**src/rtl/gfx_pkg.sv**
```systemverilog
// rtl/gfx_pkg.sv - colour-depth codes and per-depth decode helpers for the address generator
package gfx_pkg;

  typedef enum logic [3:0] {
    BPP1  = 4'd0,
    BPP2  = 4'd1,
    BPP4  = 4'd2,
    BPP8  = 4'd3,
    BPP16 = 4'd4,
    BPP24 = 4'd5,
    BPP32 = 4'd6
  } gfx_depth_e;

  // Storage bits per pixel; unknown codes behave as BPP16.
  function automatic int bpp_f(input logic [3:0] d);
    case (d)
      BPP1:    return 1;
      BPP2:    return 2;
      BPP4:    return 4;
      BPP8:    return 8;
      BPP24:   return 24;
      BPP32:   return 32;
      default: return 16;
    endcase
  endfunction

  // Significant colour bits inside one stored pixel.
  function automatic int cbpp_f(input logic [3:0] d);
    case (d)
      BPP1:    return 1;
      BPP2:    return 2;
      BPP4:    return 3;
      BPP8:    return 5;
      BPP24:   return 18;
      BPP32:   return 24;
      default: return 12;
    endcase
  endfunction

  function automatic logic [5:0] bpp_m1(input logic [3:0] d);
    return 6'(bpp_f(d) - 1);
  endfunction

  function automatic logic [5:0] cbpp_m1(input logic [3:0] d);
    return 6'(cbpp_f(d) - 1);
  endfunction

  // Fixed-point pixels-to-strips factor: 65536*bpp/SW.
  function automatic logic [15:0] coeff_f(input int sw, input logic [3:0] d);
    return 16'((65536 * bpp_f(d)) / sw);
  endfunction

  // Bits of a strip actually filled by whole pixels (non power-of-two depths leave a gap).
  function automatic logic [9:0] coeff2_f(input int sw, input logic [3:0] d);
    return 10'(sw - (sw % bpp_f(d)));
  endfunction

endpackage

```
**src/rtl/gfx_addr_gen_pipe_if.sv**
```systemverilog
// rtl/gfx_addr_gen_pipe_if.sv - request/result handshake bundle of the pixel-address generator
interface gfx_addr_gen_pipe_if #(
  parameter int SW = 128,
  parameter int AW = 32,
  parameter int CW = 16,
  parameter int TW = 8
);
  localparam int MW = $clog2(SW) + 1;

  logic          in_valid_i;
  logic          in_ready_o;
  logic [AW-1:0] base_addr_i;
  logic [3:0]    color_depth_i;
  logic [CW-1:0] bmp_width_i;
  logic [CW-1:0] bmp_height_i;
  logic [CW-1:0] x_i;
  logic [CW-1:0] y_i;
  logic [TW-1:0] tag_i;
  logic          out_valid_o;
  logic          out_ready_i;
  logic [AW-1:0] address_o;
  logic [MW-1:0] mb_o;
  logic [MW-1:0] me_o;
  logic [MW-1:0] ce_o;
  logic          clip_o;
  logic [TW-1:0] tag_o;

  modport master (
    output in_valid_i, base_addr_i, color_depth_i, bmp_width_i, bmp_height_i,
           x_i, y_i, tag_i, out_ready_i,
    input  in_ready_o, out_valid_o, address_o, mb_o, me_o, ce_o, clip_o, tag_o
  );

  modport slave (
    input  in_valid_i, base_addr_i, color_depth_i, bmp_width_i, bmp_height_i,
           x_i, y_i, tag_i, out_ready_i,
    output in_ready_o, out_valid_o, address_o, mb_o, me_o, ce_o, clip_o, tag_o
  );
endinterface

```
**src/rtl/gfx_depth_decode.sv**
```systemverilog
// rtl/gfx_depth_decode.sv - combinational colour-depth code to multiplier constants
module gfx_depth_decode
  import gfx_pkg::*;
#(
  parameter int SW = 128
) (
  input  logic [3:0]  color_depth_i,
  output logic [15:0] coeff_o,
  output logic [5:0]  bpp_m1_o,
  output logic [5:0]  cbpp_m1_o,
  output logic [9:0]  coeff2_o
);

  assign coeff_o   = coeff_f(SW, color_depth_i);
  assign bpp_m1_o  = bpp_m1(color_depth_i);
  assign cbpp_m1_o = cbpp_m1(color_depth_i);
  assign coeff2_o  = coeff2_f(SW, color_depth_i);

endmodule

```
**src/rtl/gfx_addr_gen_pipe.sv**
```systemverilog
// rtl/gfx_addr_gen_pipe.sv - 3-stage pixel-address pipeline; clip logic under GFX_CALC_CLIP_EN
module gfx_addr_gen_pipe
  import gfx_pkg::*;
#(
  parameter int SW = 128,
  parameter int AW = 32,
  parameter int CW = 16,
  parameter int TW = 8
) (
  input logic               clk,
  input logic               rst_ni,
  gfx_addr_gen_pipe_if.slave bus
);

  localparam int MW = $clog2(SW) + 1;
  localparam int SH = $clog2(SW / 8);

  // Stage occupancy and elastic handshake chain.
  logic s1_v_q, s2_v_q, s3_v_q;
  logic s3_free, s2_adv, s2_free, s1_adv, s1_free, in_fire;

  assign s3_free = !s3_v_q || bus.out_ready_i;
  assign s2_adv  = s2_v_q && s3_free;
  assign s2_free = !s2_v_q || s2_adv;
  assign s1_adv  = s1_v_q && s2_free;
  assign s1_free = !s1_v_q || s1_adv;
  assign in_fire = bus.in_valid_i && s1_free;

  assign bus.in_ready_o = s1_free;

  // S1 next-state: latch request and its decoded depth constants.
  logic [15:0] dec_coeff;
  logic [5:0]  dec_bpp_m1, dec_cbpp_m1;
  logic [9:0]  dec_coeff2;
  logic        s1_clip_d;

  gfx_depth_decode #(.SW(SW)) u_dec (
    .color_depth_i (bus.color_depth_i),
    .coeff_o       (dec_coeff),
    .bpp_m1_o      (dec_bpp_m1),
    .cbpp_m1_o     (dec_cbpp_m1),
    .coeff2_o      (dec_coeff2)
  );

`ifdef GFX_CALC_CLIP_EN
  assign s1_clip_d = (bus.x_i >= bus.bmp_width_i) || (bus.y_i >= bus.bmp_height_i);
`else
  logic unused_height;
  assign unused_height = ^bus.bmp_height_i;
  assign s1_clip_d     = 1'b0;
`endif

  logic [AW-1:0] s1_base_q;
  logic [CW-1:0] s1_x_q, s1_y_q, s1_w_q;
  logic [15:0]   s1_coeff_q;
  logic [5:0]    s1_bpp_m1_q, s1_cbpp_m1_q;
  logic [9:0]    s1_coeff2_q;
  logic [TW-1:0] s1_tag_q;
  logic          s1_clip_q;

  // S2 next-state: the two coordinate multiplies and the rounded fraction.
  logic [31:0] sn65_d, ns65_d;
  logic [15:0] fr_d;
  logic        unused_lo;

  assign sn65_d    = 32'(s1_x_q) * 32'(s1_coeff_q);
  assign ns65_d    = 32'(s1_w_q) * 32'(s1_coeff_q);
  assign fr_d      = sn65_d[15:0] + 16'h7F;
  assign unused_lo = ^{ns65_d[15:0], fr_d[6:0]};

  logic [AW-1:0] s2_base_q;
  logic [CW-1:0] s2_y_q;
  logic [15:0]   s2_sn_hi_q, s2_ns_hi_q;
  logic [8:0]    s2_frh_q;
  logic [5:0]    s2_bpp_m1_q, s2_cbpp_m1_q;
  logic [9:0]    s2_coeff2_q;
  logic [TW-1:0] s2_tag_q;
  logic          s2_clip_q;

  // S3 next-state: bit positions and strip address; clipped pixels collapse to base.
  logic [18:0]   mb_prod;
  logic [63:0]   strip_off;
  logic [MW-1:0] mb_d, me_d, ce_d;
  logic [AW-1:0] addr_d;

  always_comb begin
    mb_prod   = 19'(s2_frh_q) * 19'(s2_coeff2_q);
    strip_off = 64'(s2_ns_hi_q) * 64'(s2_y_q) + 64'(s2_sn_hi_q);
    mb_d      = MW'(mb_prod >> 9);
    me_d      = mb_d + MW'(s2_bpp_m1_q);
    ce_d      = mb_d + MW'(s2_cbpp_m1_q);
    addr_d    = s2_base_q + AW'(strip_off << SH);
    if (s2_clip_q) begin
      mb_d   = '0;
      me_d   = '0;
      ce_d   = '0;
      addr_d = s2_base_q;
    end
  end

  logic [AW-1:0] s3_addr_q;
  logic [MW-1:0] s3_mb_q, s3_me_q, s3_ce_q;
  logic [TW-1:0] s3_tag_q;
  logic          s3_clip_q;

  // Stage valid flags; async reset drops anything in flight.
  always_ff @(posedge clk or negedge rst_ni) begin
    if (!rst_ni) begin
      s1_v_q <= 1'b0;
      s2_v_q <= 1'b0;
      s3_v_q <= 1'b0;
    end else begin
      if (s1_free) s1_v_q <= bus.in_valid_i;
      if (s2_free) s2_v_q <= s1_v_q;
      if (s3_free) s3_v_q <= s2_v_q;
    end
  end

  // S1 payload, loaded only on an accepted request.
  always_ff @(posedge clk or negedge rst_ni) begin
    if (!rst_ni) begin
      s1_base_q    <= '0;
      s1_x_q       <= '0;
      s1_y_q       <= '0;
      s1_w_q       <= '0;
      s1_coeff_q   <= '0;
      s1_bpp_m1_q  <= '0;
      s1_cbpp_m1_q <= '0;
      s1_coeff2_q  <= '0;
      s1_tag_q     <= '0;
      s1_clip_q    <= 1'b0;
    end else if (in_fire) begin
      s1_base_q    <= bus.base_addr_i;
      s1_x_q       <= bus.x_i;
      s1_y_q       <= bus.y_i;
      s1_w_q       <= bus.bmp_width_i;
      s1_coeff_q   <= dec_coeff;
      s1_bpp_m1_q  <= dec_bpp_m1;
      s1_cbpp_m1_q <= dec_cbpp_m1;
      s1_coeff2_q  <= dec_coeff2;
      s1_tag_q     <= bus.tag_i;
      s1_clip_q    <= s1_clip_d;
    end
  end

  // S2 payload, loaded when S1 hands over.
  always_ff @(posedge clk or negedge rst_ni) begin
    if (!rst_ni) begin
      s2_base_q    <= '0;
      s2_y_q       <= '0;
      s2_sn_hi_q   <= '0;
      s2_ns_hi_q   <= '0;
      s2_frh_q     <= '0;
      s2_bpp_m1_q  <= '0;
      s2_cbpp_m1_q <= '0;
      s2_coeff2_q  <= '0;
      s2_tag_q     <= '0;
      s2_clip_q    <= 1'b0;
    end else if (s1_adv) begin
      s2_base_q    <= s1_base_q;
      s2_y_q       <= s1_y_q;
      s2_sn_hi_q   <= sn65_d[31:16];
      s2_ns_hi_q   <= ns65_d[31:16];
      s2_frh_q     <= fr_d[15:7];
      s2_bpp_m1_q  <= s1_bpp_m1_q;
      s2_cbpp_m1_q <= s1_cbpp_m1_q;
      s2_coeff2_q  <= s1_coeff2_q;
      s2_tag_q     <= s1_tag_q;
      s2_clip_q    <= s1_clip_q;
    end
  end

  // S3 result registers; held while stalled or empty.
  always_ff @(posedge clk or negedge rst_ni) begin
    if (!rst_ni) begin
      s3_addr_q <= '0;
      s3_mb_q   <= '0;
      s3_me_q   <= '0;
      s3_ce_q   <= '0;
      s3_tag_q  <= '0;
      s3_clip_q <= 1'b0;
    end else if (s2_adv) begin
      s3_addr_q <= addr_d;
      s3_mb_q   <= mb_d;
      s3_me_q   <= me_d;
      s3_ce_q   <= ce_d;
      s3_tag_q  <= s2_tag_q;
      s3_clip_q <= s2_clip_q;
    end
  end

  assign bus.out_valid_o = s3_v_q;
  assign bus.address_o   = s3_addr_q;
  assign bus.mb_o        = s3_mb_q;
  assign bus.me_o        = s3_me_q;
  assign bus.ce_o        = s3_ce_q;
  assign bus.tag_o       = s3_tag_q;
  assign bus.clip_o      = s3_clip_q;

endmodule

```
**src/flat_wrapper.sv**
```systemverilog
// flat-port wrapper written by rule: the top's interface ports become plain ports
module gfx_addr_gen_pipe_flat import gfx_pkg::*;
#(
  parameter int SW = 128,
  parameter int AW = 32,
  parameter int CW = 16,
  parameter int TW = 8
)
  (clk, rst_ni, bus_in_valid_i, bus_base_addr_i, bus_color_depth_i, bus_bmp_width_i, bus_bmp_height_i, bus_x_i, bus_y_i, bus_tag_i, bus_out_ready_i, bus_in_ready_o, bus_out_valid_o, bus_address_o, bus_mb_o, bus_me_o, bus_ce_o, bus_clip_o, bus_tag_o);
  gfx_addr_gen_pipe_if #(.SW(SW), .AW(AW), .CW(CW), .TW(TW)) bus_i ();
  input logic clk;
  input logic rst_ni;
  input wire logic [$bits(bus_i.in_valid_i)-1:0] bus_in_valid_i;
  input wire logic [$bits(bus_i.base_addr_i)-1:0] bus_base_addr_i;
  input wire logic [$bits(bus_i.color_depth_i)-1:0] bus_color_depth_i;
  input wire logic [$bits(bus_i.bmp_width_i)-1:0] bus_bmp_width_i;
  input wire logic [$bits(bus_i.bmp_height_i)-1:0] bus_bmp_height_i;
  input wire logic [$bits(bus_i.x_i)-1:0] bus_x_i;
  input wire logic [$bits(bus_i.y_i)-1:0] bus_y_i;
  input wire logic [$bits(bus_i.tag_i)-1:0] bus_tag_i;
  input wire logic [$bits(bus_i.out_ready_i)-1:0] bus_out_ready_i;
  output wire logic [$bits(bus_i.in_ready_o)-1:0] bus_in_ready_o;
  output wire logic [$bits(bus_i.out_valid_o)-1:0] bus_out_valid_o;
  output wire logic [$bits(bus_i.address_o)-1:0] bus_address_o;
  output wire logic [$bits(bus_i.mb_o)-1:0] bus_mb_o;
  output wire logic [$bits(bus_i.me_o)-1:0] bus_me_o;
  output wire logic [$bits(bus_i.ce_o)-1:0] bus_ce_o;
  output wire logic [$bits(bus_i.clip_o)-1:0] bus_clip_o;
  output wire logic [$bits(bus_i.tag_o)-1:0] bus_tag_o;
  assign bus_i.in_valid_i = bus_in_valid_i;
  assign bus_i.base_addr_i = bus_base_addr_i;
  assign bus_i.color_depth_i = bus_color_depth_i;
  assign bus_i.bmp_width_i = bus_bmp_width_i;
  assign bus_i.bmp_height_i = bus_bmp_height_i;
  assign bus_i.x_i = bus_x_i;
  assign bus_i.y_i = bus_y_i;
  assign bus_i.tag_i = bus_tag_i;
  assign bus_i.out_ready_i = bus_out_ready_i;
  assign bus_in_ready_o = bus_i.in_ready_o;
  assign bus_out_valid_o = bus_i.out_valid_o;
  assign bus_address_o = bus_i.address_o;
  assign bus_mb_o = bus_i.mb_o;
  assign bus_me_o = bus_i.me_o;
  assign bus_ce_o = bus_i.ce_o;
  assign bus_clip_o = bus_i.clip_o;
  assign bus_tag_o = bus_i.tag_o;
  gfx_addr_gen_pipe #(.SW(SW), .AW(AW), .CW(CW), .TW(TW)) u_core (.clk(clk), .rst_ni(rst_ni), .bus(bus_i));
endmodule
```
**config.mk**
```make
export PLATFORM = asap7
export DESIGN_NAME = gfx_addr_gen_pipe_flat
export DESIGN_NICKNAME = d
export VERILOG_FILES = /design/src/rtl/gfx_pkg.sv /design/src/rtl/gfx_addr_gen_pipe_if.sv /design/src/rtl/gfx_depth_decode.sv /design/src/rtl/gfx_addr_gen_pipe.sv /design/src/flat_wrapper.sv
export SDC_FILE = /design/constraint.sdc
export NUM_CORES = 2
export LEC_CHECK = 0
export BUFFER_PORTS_ARGS = -buffer_cell BUFx3_ASAP7_75t_R
export CAP_MARGIN = 20
export CORE_MARGIN = 1.5
export CORE_UTILIZATION = 50
export CORNER = WC
export DETAILED_ROUTE_END_ITERATION = 6
export PLACE_DENSITY = 0.69
export SYNTH_ARGS = -nofsm -noshare
export SYNTH_HDL_FRONTEND = slang
export SYNTH_SLANG_ARGS = --single-unit
```
**constraint.sdc**
```tcl
# times in ps, capacitances in fF
create_clock -name clk -period 2040 [get_ports clk]
set_input_delay 306 -clock clk [delete_from_list [all_inputs] [get_ports clk]]
set_output_delay 306 -clock clk [all_outputs]
set_load 5 [all_outputs]
```
==> metrics list <==
- The number of different library cells used by synthesis comes to 45.
* M2 Wirelength: 3030 um
- Worst Skew: 14.5 ps
- The placed instances occupy a cell area of 439 um^2.
- TritonCTS built the clock tree.
- Summed over all nets, the half-perimeter wirelength after detailed placement is 6050 um.
- The worst setup path is launched from a flip-flop.
- Area inside the core boundary: 824 um^2
- The average instance in the mapped netlist occupies 0.126 um^2.
* Endpoint required time on the critical path: 2133 ps
* Via total after detailed routing: 26.3k
* Number of sinks on the clock net: 276
* Tightest Pin Transition: 261 ps
- After global routing the overflow that remains totals 0.
- After detailed routing, the M3 layer carries 3650 um of wire.
- Final worst-path cycle share: 84.0%
- Endpoint arrival time on the critical path: 1806 ps
- For this run, the number of Yosys warnings is 1.
- Number of nets with antenna violations after detailed routing: 0
* Cell type with the highest occurrence count on the critical path: FAx1_ASAP7_75t_R
- Number of storage elements in the synthesis netlist: 276
* Largest stage delay on the critical path: 156 ps
- Status: finished, final reports clean
* Summed negative setup slack over all endpoints: 0 ps
- Ys async rst share: 100%
- Of the synthesized area, sequential elements account for 25.2%.
- STA classifies the critical path endpoint as a flip-flop.
- For this run, the top clock speed supported by timing is 584 MHz.
* Diode count: 0
* Slowest-stage cell, CP: FAx1_ASAP7_75t_R
* Register clock-pin slew on the reported worst setup and hold paths: 22 ps
- In this run, CTS created clock tree buffers numbering 19.
* Initial core utilization: 50.4%
* Synth-to-Final Area Change: 7.80%
- Input and output buffers added on the ports amount to 161.
* First-pass GRT wire length: 12400 um
* Vias in the first global route: 24.3k
* CTS Buffer Depth: 3
- Max capacitance violation total: 0
* Summed area of non-filler cells in the final layout: 447 um^2
- Netlist area before placement: 415 um^2
- Dividing the detail-routed via count by the number of cells gives 6.75.
- Counting instances in the post-synthesis netlist gives the leading cell types as INVx1_ASAP7_75t_R (590), NOR2x1_ASAP7_75t_R (506), FAx1_ASAP7_75t_R (336).
- M4 routed WL: 685 um
* Global placer's final weighted congestion: 0.563
- Worst hold-check path type: flip-flop to flip-flop
- Number of standard cells after synthesis: 3288
* Share of post-route cells with drive strength above 1: 28.5%
- The critical path is of the flip-flop to flip-flop type.
- Setup repair after global routing missed its margin: no
- Boundary Pins: 179
* Detailed Route Iter0 Violations: 738
- By instance count, the leading cell after synthesis is INVx1_ASAP7_75t_R.
* CTS root buf: BUFx8_ASAP7_75t_R
- For this design, the CTS-stage hold fixing added 0 buffers.
- Setup violations remaining at the end of the flow were counted as 0.
* Fin Hold WS: 85.1 ps
- In this run the worst path has a maximum fanout of 12.
- The die is 31.8 um wide.
- After the last flow step, the layout net total stands at 4059.
- Most area-hungry cell type in the Yosys netlist: DFFASRHQNx1_ASAP7_75t_R
- Routed signal wires occupy layers up through M5.
* Final hold violation count: 0
- The pre-antenna-repair detailed-routing pass consisted of 4 iterations.
* Die Area: 1010 um^2
- Total wire length after detailed routing: 7540 um
* Worst slew margin: 18.3%
- Global routing used 9.13% of the available tracks across all layers.
- Area share of the largest cell type after synthesis: 25.2%
* Final routed wire length divided by cell count: 1.94 um
- Entering global routing, the biggest net connects 85 pins.
* Number of buffers inserted to repair setup after CTS: 0
- The later pin in the worst-skew pair is clocked with a latency of 131 ps.
- After synthesis, the cell types taking the most area are DFFASRHQNx1_ASAP7_75t_R (25%), FAx1_ASAP7_75t_R (17%), NOR2x1_ASAP7_75t_R (11%).
- For this run, design rule violations remaining after detail routing come to 0.
- Final critical path time including I/O delays and setup: 1713 ps
* Core Rows: 106
- The die is 31.8 um tall.
- Gates resized, CTS repair: 0
* Number of H-tree branching levels: 1
- The total count of max-transition violations in the final report came to 0.
* Flip-flop cell with the highest count after synthesis: DFFASRHQNx1_ASAP7_75t_R
## metal layers
| metal | vias up | global-route usage [%] |
|---|---|---|
| M3 | 1339 | 18.0 |
| M7 | - | 0 |
| M6 | 0 | 0 |
| M2 | 15140 | 23.8 |
| M5 | 0 | 1.25 |
| M1 | 9668 | - |
| M4 | 117 | 1.69 |
## per-stage QoR
stage               instances  setup WS, ps  util (%)
CTS                      3890           311      54.3
global placement         3856           339      53.3
finish                   3890           327      54.3
floorplan                3572           419         -
global route             3890           239      54.3
detailed placement       3856           322      53.3
## state kept, by name (all words and copies together), names as in the netlist, 15 cells and up
signal,count
u_core.s2_sn_hi_q,15
u_core.s1_y_q,16
u_core.s2_y_q,16
u_core.s2_base_q,32
u_core.s1_w_q,16
u_core.bus.address_o,32
u_core.s2_ns_hi_q,15
u_core.s1_base_q,32
u_core.s1_x_q,16
## worst max-delay path, delay by kind of cell (launching register included)
| kind | cells | cell delay [ps] |
|---|---|---|
| AO/OA/AOI/OAI | 5 | 185 |
| adder cells (fa/ha/maj) | 9 | 733 |
| buffers and inverters | 5 | 237 |
| flip-flops | 1 | 125 |
| AND/OR/NAND/NOR | 9 | 390 |
## layout make-up
cell class / count / area, um^2
clock inverters: 7 / 1.22
repair buffers: 220 / 19.0
fillers: 4421 / 377
well taps: 266 / 7.76
multi-input cells: 2217 / 269
clock buffers: 27 / 7.07
inverters: 591 / 25.9
tie cells: 286 / 12.5
flip-flops and latches: 276 / 105
## cells in the final DEF, fill, tap and decap left out, types with 8 or more instances in the layout
| cell | synthesis | routed |
|---|---|---|
| MAJx2_ASAP7_75t_R | 91 | 91 |
| OA211x2_ASAP7_75t_R | 13 | 13 |
| BUFx3_ASAP7_75t_R | 4 | 168 |
| TIEHIx1_ASAP7_75t_R | 1 | 279 |
| OR3x1_ASAP7_75t_R | 87 | 87 |
| FAx1_ASAP7_75t_R | 336 | 336 |
| AND2x2_ASAP7_75t_R | 112 | 112 |
| BUFx5_ASAP7_75t_R | 0 | 8 |
| AND4x1_ASAP7_75t_R | 8 | 8 |
| OR5x1_ASAP7_75t_R | 9 | 9 |
| OR2x2_ASAP7_75t_R | 117 | 117 |
| XNOR2x2_ASAP7_75t_R | 190 | 190 |
| XOR2x2_ASAP7_75t_R | 87 | 87 |
| NOR2x1_ASAP7_75t_R | 506 | 506 |
| INVx1_ASAP7_75t_R | 590 | 590 |
| BUFx2_ASAP7_75t_R | 193 | 44 |
| NAND2x1_ASAP7_75t_R | 120 | 120 |
| AOI21x1_ASAP7_75t_R | 63 | 63 |
| AND3x1_ASAP7_75t_R | 34 | 34 |
| AO21x1_ASAP7_75t_R | 166 | 165 |
| BUFx16f_ASAP7_75t_R | 0 | 16 |
| OA22x2_ASAP7_75t_R | 9 | 9 |
| DFFASRHQNx1_ASAP7_75t_R | 276 | 276 |
| AO31x2_ASAP7_75t_R | 9 | 9 |
| OR4x1_ASAP7_75t_R | 42 | 42 |
| OAI21x1_ASAP7_75t_R | 28 | 28 |
| OA21x2_ASAP7_75t_R | 136 | 136 |
## final timing paths
path                                  startpoint                       end  slack [ps]  cells after the start
max in group asynchronous                 rst_ni     u_core.s1_coeff_q[11]        1488                      3
hold reg to reg            u_core.s1_coeff2_q[7]     u_core.s1_coeff2_q[7]          85                      1
setup / recovery            u_core.s2_ns_hi_q[8]  u_core.bus.address_o[31]         327                     28
setup reg to reg            u_core.s2_ns_hi_q[8]  u_core.bus.address_o[31]         327                     28
min in group asynchronous                 rst_ni      u_core.s2_base_q[18]         190                      1
hold / removal             u_core.s1_coeff2_q[7]     u_core.s1_coeff2_q[7]          85                      1
## kinds of logic (layout without fill, tap and decap cells)
group	after synthesis	after routing	synth area share, %
flops	276	276	25.2
xor+xnor	281	281	10.9
simple gates	1050	1050	22.6
compound gates	459	459	12.0
fa+ha+maj	427	427	19.4
buf+inv	793	845	9.89
other cells	2	286	0.0211
Power is left out: the tool's default activity adds up to more than one toggle a clock period on the data nets, which glitch-free logic cannot reach.
